## src/rtl/uart_rx_fifo.sv

```systemverilog
// Receive FIFO between uart_rx and the mem_ctl UART register window.
// Show-ahead read port, sticky overflow/break status and a level interrupt.
module uart_rx_fifo #(
  parameter int DEPTH         = 16,
  parameter int LOG2_DEPTH    = 4,
  parameter int IRQ_THRESHOLD = 1
) (
  input  logic                  clk,
  input  logic                  rst_n,
  input  logic                  enable,
  output logic                  uart_rx_en,
  input  logic                  uart_rx_valid,
  input  logic [7:0]            uart_rx_data,
  input  logic                  uart_rx_break,
  input  logic                  pop,
  input  logic                  flush,
  input  logic                  clr_flags,
  output logic [7:0]            rd_data,
  output logic                  rd_valid,
  output logic                  full,
  output logic [LOG2_DEPTH:0]   count,
  output logic                  overflow,
  output logic                  break_seen,
  output logic                  irq
);

  localparam logic [LOG2_DEPTH:0] FULL_COUNT = (LOG2_DEPTH+1)'(DEPTH);
  localparam logic [LOG2_DEPTH:0] IRQ_COUNT  = (LOG2_DEPTH+1)'(IRQ_THRESHOLD);

  logic [7:0]            mem_q [DEPTH];
  logic [LOG2_DEPTH-1:0] wr_ptr_q, wr_ptr_d;
  logic [LOG2_DEPTH-1:0] rd_ptr_q, rd_ptr_d;
  logic [LOG2_DEPTH:0]   count_q, count_d;
  logic                  overflow_q, overflow_d;
  logic                  break_seen_q, break_seen_d;

  logic push_req;
  logic pop_eff;
  logic do_push;
  logic ovf_set;
  logic is_full;
  logic is_empty;

  assign is_full  = (count_q == FULL_COUNT);
  assign is_empty = (count_q == '0);

  always_comb begin
    push_req     = uart_rx_valid & enable & ~uart_rx_break & ~flush;
    pop_eff      = pop & ~is_empty & ~flush;
    // A simultaneous pop frees the slot, so a full FIFO can still accept
    do_push      = push_req & (~is_full | pop_eff);
    ovf_set      = push_req & is_full & ~pop_eff;

    wr_ptr_d     = wr_ptr_q;
    rd_ptr_d     = rd_ptr_q;
    count_d      = count_q;
    overflow_d   = overflow_q;
    break_seen_d = break_seen_q;

    if (flush) begin
      wr_ptr_d = '0;
      rd_ptr_d = '0;
      count_d  = '0;
    end else begin
      if (do_push) wr_ptr_d = wr_ptr_q + 1'b1;
      if (pop_eff) rd_ptr_d = rd_ptr_q + 1'b1;
      if (do_push && !pop_eff)      count_d = count_q + 1'b1;
      else if (!do_push && pop_eff) count_d = count_q - 1'b1;
    end

    if (clr_flags) begin
      overflow_d   = 1'b0;
      break_seen_d = 1'b0;
    end
    if (ovf_set)       overflow_d   = 1'b1;
    if (uart_rx_break) break_seen_d = 1'b1;
  end

  always_ff @(posedge clk) begin
    if (!rst_n) begin
      wr_ptr_q     <= '0;
      rd_ptr_q     <= '0;
      count_q      <= '0;
      overflow_q   <= 1'b0;
      break_seen_q <= 1'b0;
    end else begin
      wr_ptr_q     <= wr_ptr_d;
      rd_ptr_q     <= rd_ptr_d;
      count_q      <= count_d;
      overflow_q   <= overflow_d;
      break_seen_q <= break_seen_d;
    end
  end

  // Storage is deliberately left unreset; the pointers define what is valid
  always_ff @(posedge clk) begin
    if (do_push) mem_q[wr_ptr_q] <= uart_rx_data;
  end

  assign uart_rx_en = enable;
  assign rd_valid   = ~is_empty;
  assign rd_data    = is_empty ? 8'h00 : mem_q[rd_ptr_q];
  assign full       = is_full;
  assign count      = count_q;
  assign overflow   = overflow_q;
  assign break_seen = break_seen_q;
  assign irq        = (count_q >= IRQ_COUNT) | overflow_q;

endmodule
```

## config.mk

```make
export PLATFORM = asap7
export DESIGN_NAME = uart_rx_fifo
export DESIGN_NICKNAME = d
export VERILOG_FILES = /design/src/rtl/uart_rx_fifo.sv
export SDC_FILE = /design/constraint.sdc
export NUM_CORES = 1
export LEC_CHECK = 0
export BUFFER_PORTS_ARGS = -buffer_cell BUFx2_ASAP7_75t_R
export CAP_MARGIN = 10
export CORE_UTILIZATION = 52
export CORNER = TC
export CTS_BUF_LIST = BUFx8_ASAP7_75t_R
export DETAILED_ROUTE_END_ITERATION = 10
export HOLD_SLACK_MARGIN = 12.0
export PLACE_DENSITY = 0.83
export SKIP_LAST_GASP = 1
export SYNTH_ARGS = -nofsm -noshare
export SYNTH_HDL_FRONTEND = slang
export SYNTH_SLANG_ARGS = --single-unit
```

## constraint.sdc

```tcl
# times in ps, capacitances in fF
create_clock -name clk -period 270 [get_ports clk]
set_input_delay 54 -clock clk [delete_from_list [all_inputs] [get_ports clk]]
set_output_delay 54 -clock clk [all_outputs]
set_load 5 [all_outputs]
```

Word-level counts from Yosys, hierarchy flattened
Memories as Yosys holds them, arrays and structs flattened. A register that Yosys moved wholly into a read port is not among the register bits. Index checks and enable logic that the tools add are counted.

Output and inout port bits: 19. Bits in writable memories: 128. Word-level logic and storage cells: 47. Register bits after elaboration: 15. Memories kept: 1.

Reductions and logical operators: 9. Add/sub/neg operators: 4. Muxes and demuxes: 10. Bitwise operators: 16. Equal/unequal tests: 1. Order comparisons: 1.

Memories: mem_q (depth 16, width 8, rd ports 1, clocked after Yosys merged registers in 1, wr ports 1, RTL line 30) `logic [7:0] mem_q [DEPTH];`.

Operators with widths (count): 5-bit two-way mux (2); 4-bit by 1-bit adder with 4-bit output, second input constant (2); 1-bit bitwise AND (8); 4-bit two-way mux (2); 8-bit two-way mux (1); 1-bit NOT (6); 2-bit nonzero test (3); 5-bit by 1-bit adder with 5-bit output, second input constant (1); 5-bit equality test, second input constant (1); 5-bit by 1-bit >= comparator with 1-bit output, second input constant (1); 5-bit zero test (1); 1-bit two-way mux (5); 5-bit by 1-bit subtractor with 5-bit output, second input constant (1); 1-bit logical AND (2); 1-bit zero test (2); 1-bit OR (2); 2-bit OR reduction (1).

Longest topological paths before layout
Gate-level depths: netlist of run 1.

Depth after elaboration: 10. Mapped depth: 9.

Least setup slack after synthesis of run 1
Ideal clock, no wire load.

Path kind: flip-flop to flip-flop. From: register count_q[4], in the netlist count[4]. To: memory mem_q[15][6]. Cell stages (with the launch flop): 9. Clock period less this slack: 312.1 ps. Slack: -42.1 ps. Library setup time: 18.0 ps. Data required time: 252.0 ps. Buffers on the path: 3. Arrival time: 294.1 ps. Cell sequence: DFFHQNx1 INVx1 OA211x2 BUFx6f OR5x1 BUFx6f BUFx12f NAND2x1 OA21x2.

Cells in the longest elaborated chain, start to end: 8.

Ends and longest elaborated chain: start, declared (RTL line 33) `logic [LOG2_DEPTH:0] count_q, count_d;`; start signal, assigned (RTL line 89) `count_q <= count_d;`; 5-bit zero test (RTL line 45) `assign is_empty = (count_q == '0);`; 1-bit NOT (RTL line 49) `pop_eff = pop & ~is_empty & ~flush;`; 1-bit bitwise AND (2 in series) (RTL line 49); 1-bit OR (*) (RTL line 51) `do_push = push_req & (~is_full | pop_eff);`; 1-bit bitwise AND (*) (RTL line 51); 1-bit two-way mux (*) (RTL line 97) `if (do_push) mem_q[wr_ptr_q] <= uart_rx_data;`; 1-bit two-way mux (implied by the code) (*) (RTL line 97); end, declared (RTL line 30).

Every way passes the cells marked *; elsewhere a longest branch is shown, timed or not.

==> impl_metrics.ini, run 1 <==
[die]
start_util_pct = 53.1
die_area_sq_um = 265
die_y_um = 16.3
num_rows = 52
fp.dieW_um = 16.3
coreArea_sq_um = 199
io_pins = 35

[worst_setup_path]
crit_path_start_kind = flop
cp_slowest_cell = DFFHQNx3
reg2reg_slack_ps = -38
crit_cells = 8
worstPathRequired_ps = 216
arrival_ps = 340
crit_top_cell = BUFx6f
cp_cell_sequence = BUFx6f > BUFx12f > NAND2x1 > OA211x2 > OR3x1 > AND3x1 > OA21x2 > BUFx6f
r2r-end = mem_q[8][5]
cp-end-kind = primary output
crit_type = reg2out
crit_family = flip-flops
worstReg2RegStart = count[0]
critPathBufInv = 3
max_stage_delay_ps = 78
crit_fanout = 9
rr_worst_depth = 8

[placement]
place_ws_ps = -52.2
gp_congestion = 0.567
port_buffers = 34
placedCellCount = 961
hpwl_um = 1280

[drt]
avgViaCountPerCell = 7.44
m3_length_um = 1190
firstDrtPassIters = 4
route.final.wire_length_um = 2340
vias = 7700
wl_per_cell_um = 2.26
wirelength_m2_um = 798
drtIter0Drc = 146
dr_wl_m4_um = 304
ant_nets = 0
post-route-drc-count = 0
top_layer = M5

[clock_network]
clk_pin_slew_ps = 17
cts_sinks = 147
numCtsBuffers = 17
cts_buffer_depth = 2
cts_tree = done
clock_latency_ps = 64
cts-htree-levels = 4
root_buffer = BUFx8

[power]
clkPwrFrac_pct = 39.6
ir_worst_vdd_mv = 4.27
comb_power_share_pct = 8.7
pwr_density_cell_nw_per_um2 = 10500
swShare_pct = 23.0
switching_power_uw = 307
leakage_nw = 152
pwr-share-seq_pct = 51.7
power.internal_mw = 1.03

[timing]
fin_worst_skew_ps = 4.98
fin_crit_sh_pct = 146
worst_pin_slew_ps = 73.5
fmax_mhz = 2540
maxSlewHeadroom_pct = 77.0
setup_slack_ps = -124
hold_viol = 0
drv_slew = 0
min_period_ps = 394
setup_viol = 143
rsz0062_at_grt = yes

[worst_hold_path]
hold_path.class = in2reg
hp-start = clr_flags
worstHoldEndpoint = break_seen
hold_depth = 3

[synth]
synth_top_area_cell = DFFHQNx1
synth_seq_cells = 147
synth_commonest_cells = NAND2x1, DFFHQNx1, OA21x2
synth_cells = 836
synth_seq_area_share_pct = 40.5
ys_warn_count = 1
synthArstFlopShare_pct = 0
avgSynthCellArea_sq_um = 0.127
syn_nets = 852
synth_area_sq_um = 106
synthDistinctLibCells = 28
synthTopCellsByArea = DFFHQNx1, NAND2x1, OA21x2, OA211x2, INVx1
post-synth-top-area-fraction_pct = 40.5
synth.most_common_cell = NAND2x1
ys.flop_type = DFFHQNx1

[layout]
diodes = 0
syn_to_final_growth_pct = 19.4
nets = 934
num-fill-cells = 870
fin_util_pct = 63.4
stdcell_count = 1035
multiInputGateArea_sq_um = 56.1
drive_gt1_share_pct = 49.2
seq_area_sq_um = 42.9

[global_route]
overflow = 0
grt_first_pass_wirelength_um = 3460
grt_pass1_vias = 7005
grt_max_degree = 33
grt_usage_pct = 10.3

[run_status]
status = finished with violations
violations = setup timing

[flow_run]
maxCapViolations = 0
-- cell families (layout without fill, tap and decap cells) --
group	Yosys count	count (layout)	share of synthesized area, %
AND/OR/NAND/NOR	311	311	26.4
AO/OA/AOI/OAI	216	218	21.9
buffers and inverters	158	251	10.7
flip-flops	147	147	40.5
XOR/XNOR	4	4	0.605
-- power groups by stage --
stage	clock (mW)	sequential (mW)	combinational, mW
after floorplan	0	0.706	0.0870
after global placement	0	0.707	0.105
after detailed placement	0	0.707	0.107
after CTS	0.526	0.687	0.111
after global routing	0.545	0.689	0.120
final	0.528	0.689	0.116
-- timing repair --
action / CTS / global route
hold buffers: 1 / 0
hold endpoints to repair: 1 / 0
resized for setup: 77 / 65
gates cloned: 16 / 4
setup buffers: 16 / 8
endpoints found under the setup margin: 141 / 148
pin swaps: 15 / 21
-- state kept, by name (all words and copies together) (netlist names), named ones only --
| name | flops |
|---|---|
| break_seen | 1 |
| count | 5 |
| mem_q | 128 |
| overflow | 1 |
| rd_ptr_q | 4 |
| wr_ptr_q | 4 |
-- metal layers --
layer | GRT usage (%) | vias to the layer above
M1 | - | 2942
M7 | 0 | -
M2 | 22.9 | 4151
M5 | 2.30 | 0
M4 | 3.18 | 49
M3 | 21.5 | 558
M6 | 0 | 0
-- cell type report --
type                    count  area share [%]
multi-input cells         533            44.4
inverters                  83            2.92
well taps                 104            2.40
repair buffers            136            12.8
clock inverters            10           0.530
flip-flops and latches    147            33.9
clock buffers              22            3.04
-- cell usage in the layout, fill, tap and decap left out, types with 4 or more instances in the layout --
| cell type | instances |
|---|---|
| OA211x2 | 68 |
| NAND2x1 | 140 |
| BUFx2 | 29 |
| OR4x1 | 13 |
| BUFx8 | 22 |
| BUFx6f | 47 |
| OAI21x1 | 5 |
| BUFx12f | 9 |
| DFFHQNx1 | 146 |
| AND2x2 | 7 |
| INVx2 | 6 |
| INVx3 | 4 |
| NAND2x2 | 61 |
| OA21x2 | 137 |
| INVx1 | 81 |
| OR2x2 | 4 |
| OR5x1 | 6 |
| BUFx3 | 45 |
| AND3x1 | 28 |
| OR3x1 | 40 |
-- worst max path at each step --
stage                        to
finish               rd_data[7]
global route         rd_data[5]
CTS                  rd_data[6]
detailed placement   rd_data[6]
global placement     rd_data[6]
floorplan           mem_q[7][7]
-- worst reg2reg max path, delay by kind of cell, from the launching register on --
kind                   cells  stage delay [ps]
and+or+nand+nor            3               92
buffers and inverters      3               77
AOI/OAI and AO/OA          2               69
DFF                        1               57
-- per-stage QoR --
step                      total power [mW]  TNS [ps]  hold slack, ps  instance area (sq um)
after floorplan                      0.793     -2023            57.1                    109
after global placement               0.813     -2292            63.7                    111
after global routing                  1.35     -5343            17.5                    126
after CTS                             1.32     -3688            19.3                    122
final                                 1.33     -4457            20.0                    126
after detailed placement             0.814     -2493            63.6                    111
Power figures use the tool's default switching activity.
==> run 2, diff against run 1 <==
--- a/config.mk
+++ b/config.mk
@@ -7,12 +7,12 @@
 export LEC_CHECK = 0
 export BUFFER_PORTS_ARGS = -buffer_cell BUFx2_ASAP7_75t_R
 export CAP_MARGIN = 10
-export CORE_UTILIZATION = 52
+export CORE_UTILIZATION = 55
 export CORNER = TC
 export CTS_BUF_LIST = BUFx8_ASAP7_75t_R
 export DETAILED_ROUTE_END_ITERATION = 10
 export HOLD_SLACK_MARGIN = 12.0
-export PLACE_DENSITY = 0.83
+export PLACE_DENSITY = 0.86
 export SKIP_LAST_GASP = 1
 export SYNTH_ARGS = -nofsm -noshare
 export SYNTH_HDL_FRONTEND = slang
==> impl_metrics.ini, run 2 (synthesis results as in run 1) <==
[layout]
layout_commonest_cell = DFFHQNx1
num-fill-cells = 793
fin_util_pct = 65.3
drive_gt1_share_pct = 50.0
diodes = 0
nets = 935
top_register = mem_q
most-common-layout-cells = DFFHQNx1, OA21x2, NAND2x1
largest_register_ffs = 128
syn_to_final_growth_pct = 17.4

[timing]
fin_hold_ws_ps = 20.6
setup_slack_ps = -126
min_period_ps = 396
setup_tns_ps = -4843
rsz0062_at_grt = yes
fin_crit_sh_pct = 147
fmax_mhz = 2520
maxSlewHeadroom_pct = 77.2
worst_pin_slew_ps = 72.9
setup_viol = 149
fin_worst_skew_ps = 4.71
drv_slew = 0
hold_viol = 0

[clock_network]
clock_latency_ps = 64
numCtsBuffers = 17
cts-htree-levels = 4
clk_pin_slew_ps = 17
cts_buffer_depth = 2
cts_tree = done
cts_sinks = 147
root_buffer = BUFx8

[flow_run]
maxCapViolations = 0

[die]
fp.dieW_um = 15.9
start_util_pct = 55.7
coreArea_sq_um = 190
die_area_sq_um = 252
num_rows = 51
io_pins = 35
die_y_um = 15.9

[drt]
avgViaCountPerCell = 7.36
firstDrtPassIters = 4
ant_nets = 0
m3_length_um = 1180
drtIter0Drc = 202
post-route-drc-count = 0
wirelength_m2_um = 777
vias = 7611
wl_per_cell_um = 2.19
dr_wl_m4_um = 265
route.final.wire_length_um = 2270

[global_route]
grt_pass1_vias = 6782
overflow = 0
grt_usage_pct = 10.6
grt_max_degree = 42
grt_first_pass_wirelength_um = 3340

[placement]
gp_congestion = 0.568
hpwl_um = 1350
port_buffers = 34

[worst_setup_path]
worstPathRequired_ps = 216
cp-end-kind = primary output
crit_path_start_kind = flop
crit_type = reg2out
arrival_ps = 342
crit_fanout = 41

[power]
comb_power_share_pct = 8.6
swShare_pct = 24.5
ir_worst_vdd_mv = 4.27
pwr-share-seq_pct = 52.2
pwr_density_cell_nw_per_um2 = 10600
clkPwrFrac_pct = 39.2
power.internal_uw = 995
leakage_nw = 144
switching_power_uw = 323
p_total_mw = 1.32

[run_status]
status = finished with violations
violations = setup timing

[worst_hold_path]
hold_path.class = in2reg
-- run 2: routing by layer --
| layer | part of all wire [%] | global-route usage, % | vias to the layer above |
|---|---|---|---|
| M7 | 0 | 0 | - |
| M6 | 0 | 0 | 0 |
| M4 | 12 | 2.93 | 45 |
| M5 | 1.7 | 2.27 | 0 |
| M2 | 34 | 24.3 | 4123 |
| M1 | - | - | 2938 |
| M3 | 52 | 22.0 | 505 |
-- run 2: final timing paths --
check             cells after the start        start  slack, ps     endpoint
setup / recovery                      6         flop       -126   rd_data[4]
hold / removal                        3    clr_flags         21   break_seen
setup reg to reg                      8     count[3]        -42  mem_q[9][3]
hold reg to reg                       2  mem_q[3][3]         66  mem_q[3][3]
-- run 2: per-stage QoR --
step	cells	worst slack, ps	instance area (sq um)
after floorplan	836	-34.8	109
after global placement	970	-48.7	112
after detailed placement	970	-51.3	112
after CTS	1025	-118	120
after global routing	1034	-130	124
final	1034	-126	124
-- run 2: area by class of cell --
type,instances,area (sq um),share of cell area (%)
tap,102,2.97,2.39
sequential,147,42.9,34.5
timing repair inverter,1,0.0729,0.0586
clock buffer,19,3.32,2.67
multi-input combinational,531,56.4,45.3
timing repair buffer,138,14.0,11.2
clock inverter,13,1.04,0.833
inverter,83,3.70,2.98
-- run 2: repair_timing --
action / CTS / global route
endpoints found under the hold margin: 0 / 1
setup buffers: 16 / 6
endpoints found under the setup margin: 119 / 155
hold buffers: 0 / 1
cloned: 7 / 4
pin swaps: 16 / 15
resized for setup: 38 / 60
-- run 2: power groups by stage --
| stage | Clock (mW) | Sequential (mW) | Combinational (mW) |
|---|---|---|---|
| final | 0.516 | 0.688 | 0.113 |
| after global routing | 0.535 | 0.688 | 0.118 |
| after CTS | 0.513 | 0.687 | 0.109 |
| after global placement | 0 | 0.708 | 0.105 |
| after detailed placement | 0 | 0.708 | 0.106 |
| after floorplan | 0 | 0.706 | 0.0870 |
-- run 2: critical path, cell delays in order, from the launching register on --
cell and delay, ps:
DFFHQNx3 77, BUFx10 39, OA211x2 46, OR3x1 32
AND3x1 19, OA21x2 23, BUFx2 27
==> run 3, diff against run 2 <==
--- a/config.mk
+++ b/config.mk
@@ -12,7 +12,7 @@
 export CTS_BUF_LIST = BUFx8_ASAP7_75t_R
 export DETAILED_ROUTE_END_ITERATION = 10
 export HOLD_SLACK_MARGIN = 12.0
-export PLACE_DENSITY = 0.86
+export PLACE_DENSITY = 0.84
 export SKIP_LAST_GASP = 1
 export SYNTH_ARGS = -nofsm -noshare
 export SYNTH_HDL_FRONTEND = slang
==> constraint.sdc (replaced) <==
# times in ps, capacitances in fF
create_clock -name clk -period 505 [get_ports clk]
set_input_delay 101 -clock clk [delete_from_list [all_inputs] [get_ports clk]]
set_output_delay 101 -clock clk [all_outputs]
set_load 5 [all_outputs]
==> impl_metrics.ini, run 3 (synthesis results as in run 1) <==
[run_status]
status = finished with violations
violations = slew limit, setup timing

[timing]
worst_pin_slew_ps = 361
setup_viol = 8
hold_viol = 0
fmax_mhz = 1740
min_period_ps = 575
fin_hold_ws_ps = 59.5
setup_slack_ps = -69.6
maxSlewHeadroom_pct = -12.7
drv_slew = 64
rsz0062_at_grt = no
fin_worst_skew_ps = 4.78
fin_crit_sh_pct = 114

[placement]
port_buffers = 34
hpwl_um = 1260
gp_congestion = 0.586
place_ws_ps = 89.3
placedCellCount = 900

[drt]
avgViaCountPerCell = 7.49
firstDrtPassIters = 4
ant_nets = 0
vias = 6985
route.final.wire_length_um = 1960
wl_per_cell_um = 2.11
post-route-drc-count = 0
drtIter0Drc = 234

[layout]
stdcell_count = 932
diodes = 0
syn_to_final_growth_pct = 2.31
num-fill-cells = 989
largest_register_ffs = 128
most-common-layout-cells = NAND2x1, DFFHQNx1, OA21x2
top_register = mem_q
fin_util_pct = 56.9
multiInputGateArea_sq_um = 51.8
seq_area_sq_um = 42.9
layout_commonest_cell = NAND2x1
nets = 833
drive_gt1_share_pct = 34.8

[clock_network]
numCtsBuffers = 17
cts_sinks = 147
cts-htree-levels = 4
cts_resized = 0
clk_pin_slew_ps = 17
root_buffer = BUFx8
clock_latency_ps = 64
cts_buffer_depth = 2
cts_tree = done

[worst_setup_path]
arrival_ps = 474
crit_type = reg2out
crit_fanout = 128
reg2reg_slack_ps = 128
worstPathRequired_ps = 404
cp-end-kind = primary output
crit_path_start_kind = flop

[power]
pwr_density_cell_nw_per_um2 = 6360
p_total_uw = 689
leakage_nw = 109
ir_worst_vdd_mv = 2.41

[die]
fp.dieW_um = 15.9
die_area_sq_um = 252
num_rows = 51
start_util_pct = 55.7
die_y_um = 15.9
io_pins = 35
coreArea_sq_um = 190

[global_route]
grt_pass1_vias = 6145
grt_max_degree = 129
grt_usage_pct = 9.79
grt_first_pass_wirelength_um = 3100
overflow = 0

[flow_run]
maxCapViolations = 0

[worst_hold_path]
hold_path.class = in2reg
==> run 3: cell count changes in the layout (fill, tap and decap cells not counted), sizes merged <==
| cell | change |
|---|---|
| BUF | -100 |
| INV | -2 |
==> run 3: area by class of cell <==
| type | count | area share [%] |
|---|---|---|
| clock inverters | 12 | 0.713 |
| inverters | 83 | 3.35 |
| well taps | 102 | 2.74 |
| clock buffers | 20 | 3.23 |
| multi-input cells | 531 | 47.8 |
| flip-flops and latches | 147 | 39.6 |
| repair buffers | 37 | 2.64 |
==> run 3: path summary, 6_finish.rpt <==
check	start	end	depth (start not counted)
min reg2reg	mem_q[6][6]	mem_q[6][6]	2
max reg2reg	count[1]	mem_q[7][1]	5
max	flop	rd_data[6]	6
min	rst_n	break_seen	2
==> run 3: worst max-delay path, stage by stage (launching register included) <==
cell,delay (ps)
DFFHQNx3,69
BUFx10,35
OA211x2,92
OR3x1,31
AND3x1,18
OA21x2,24
BUFx2,27
==> run 3: power breakdown <==
part | switching (mW) | internal (mW)
registers | 0.00822 | 0.359
logic | 0.0238 | 0.0311
clock network | 0.126 | 0.141
==> run 3: repair_timing <==
action                     4_1_cts  5_1_grt
setup buffers                    0        0
setup endpoints to repair        0        8
hold buffers                     0        0
==> run 3: metal layers <==
metal,up-vias,track usage (%),routed length [um]
M1,2736,-,-
M2,3748,24.1,766
M3,464,18.1,919
M4,37,4.20,252
M5,0,1.76,26
M6,0,0,0
M7,-,0,0
==> run 3: stage by stage <==
stage	instance area, sq um	setup TNS (ps)
floorplan	106	0
global placement	104	0
detailed placement	104	0
CTS	108	0
global route	108	0
finish	108	-534
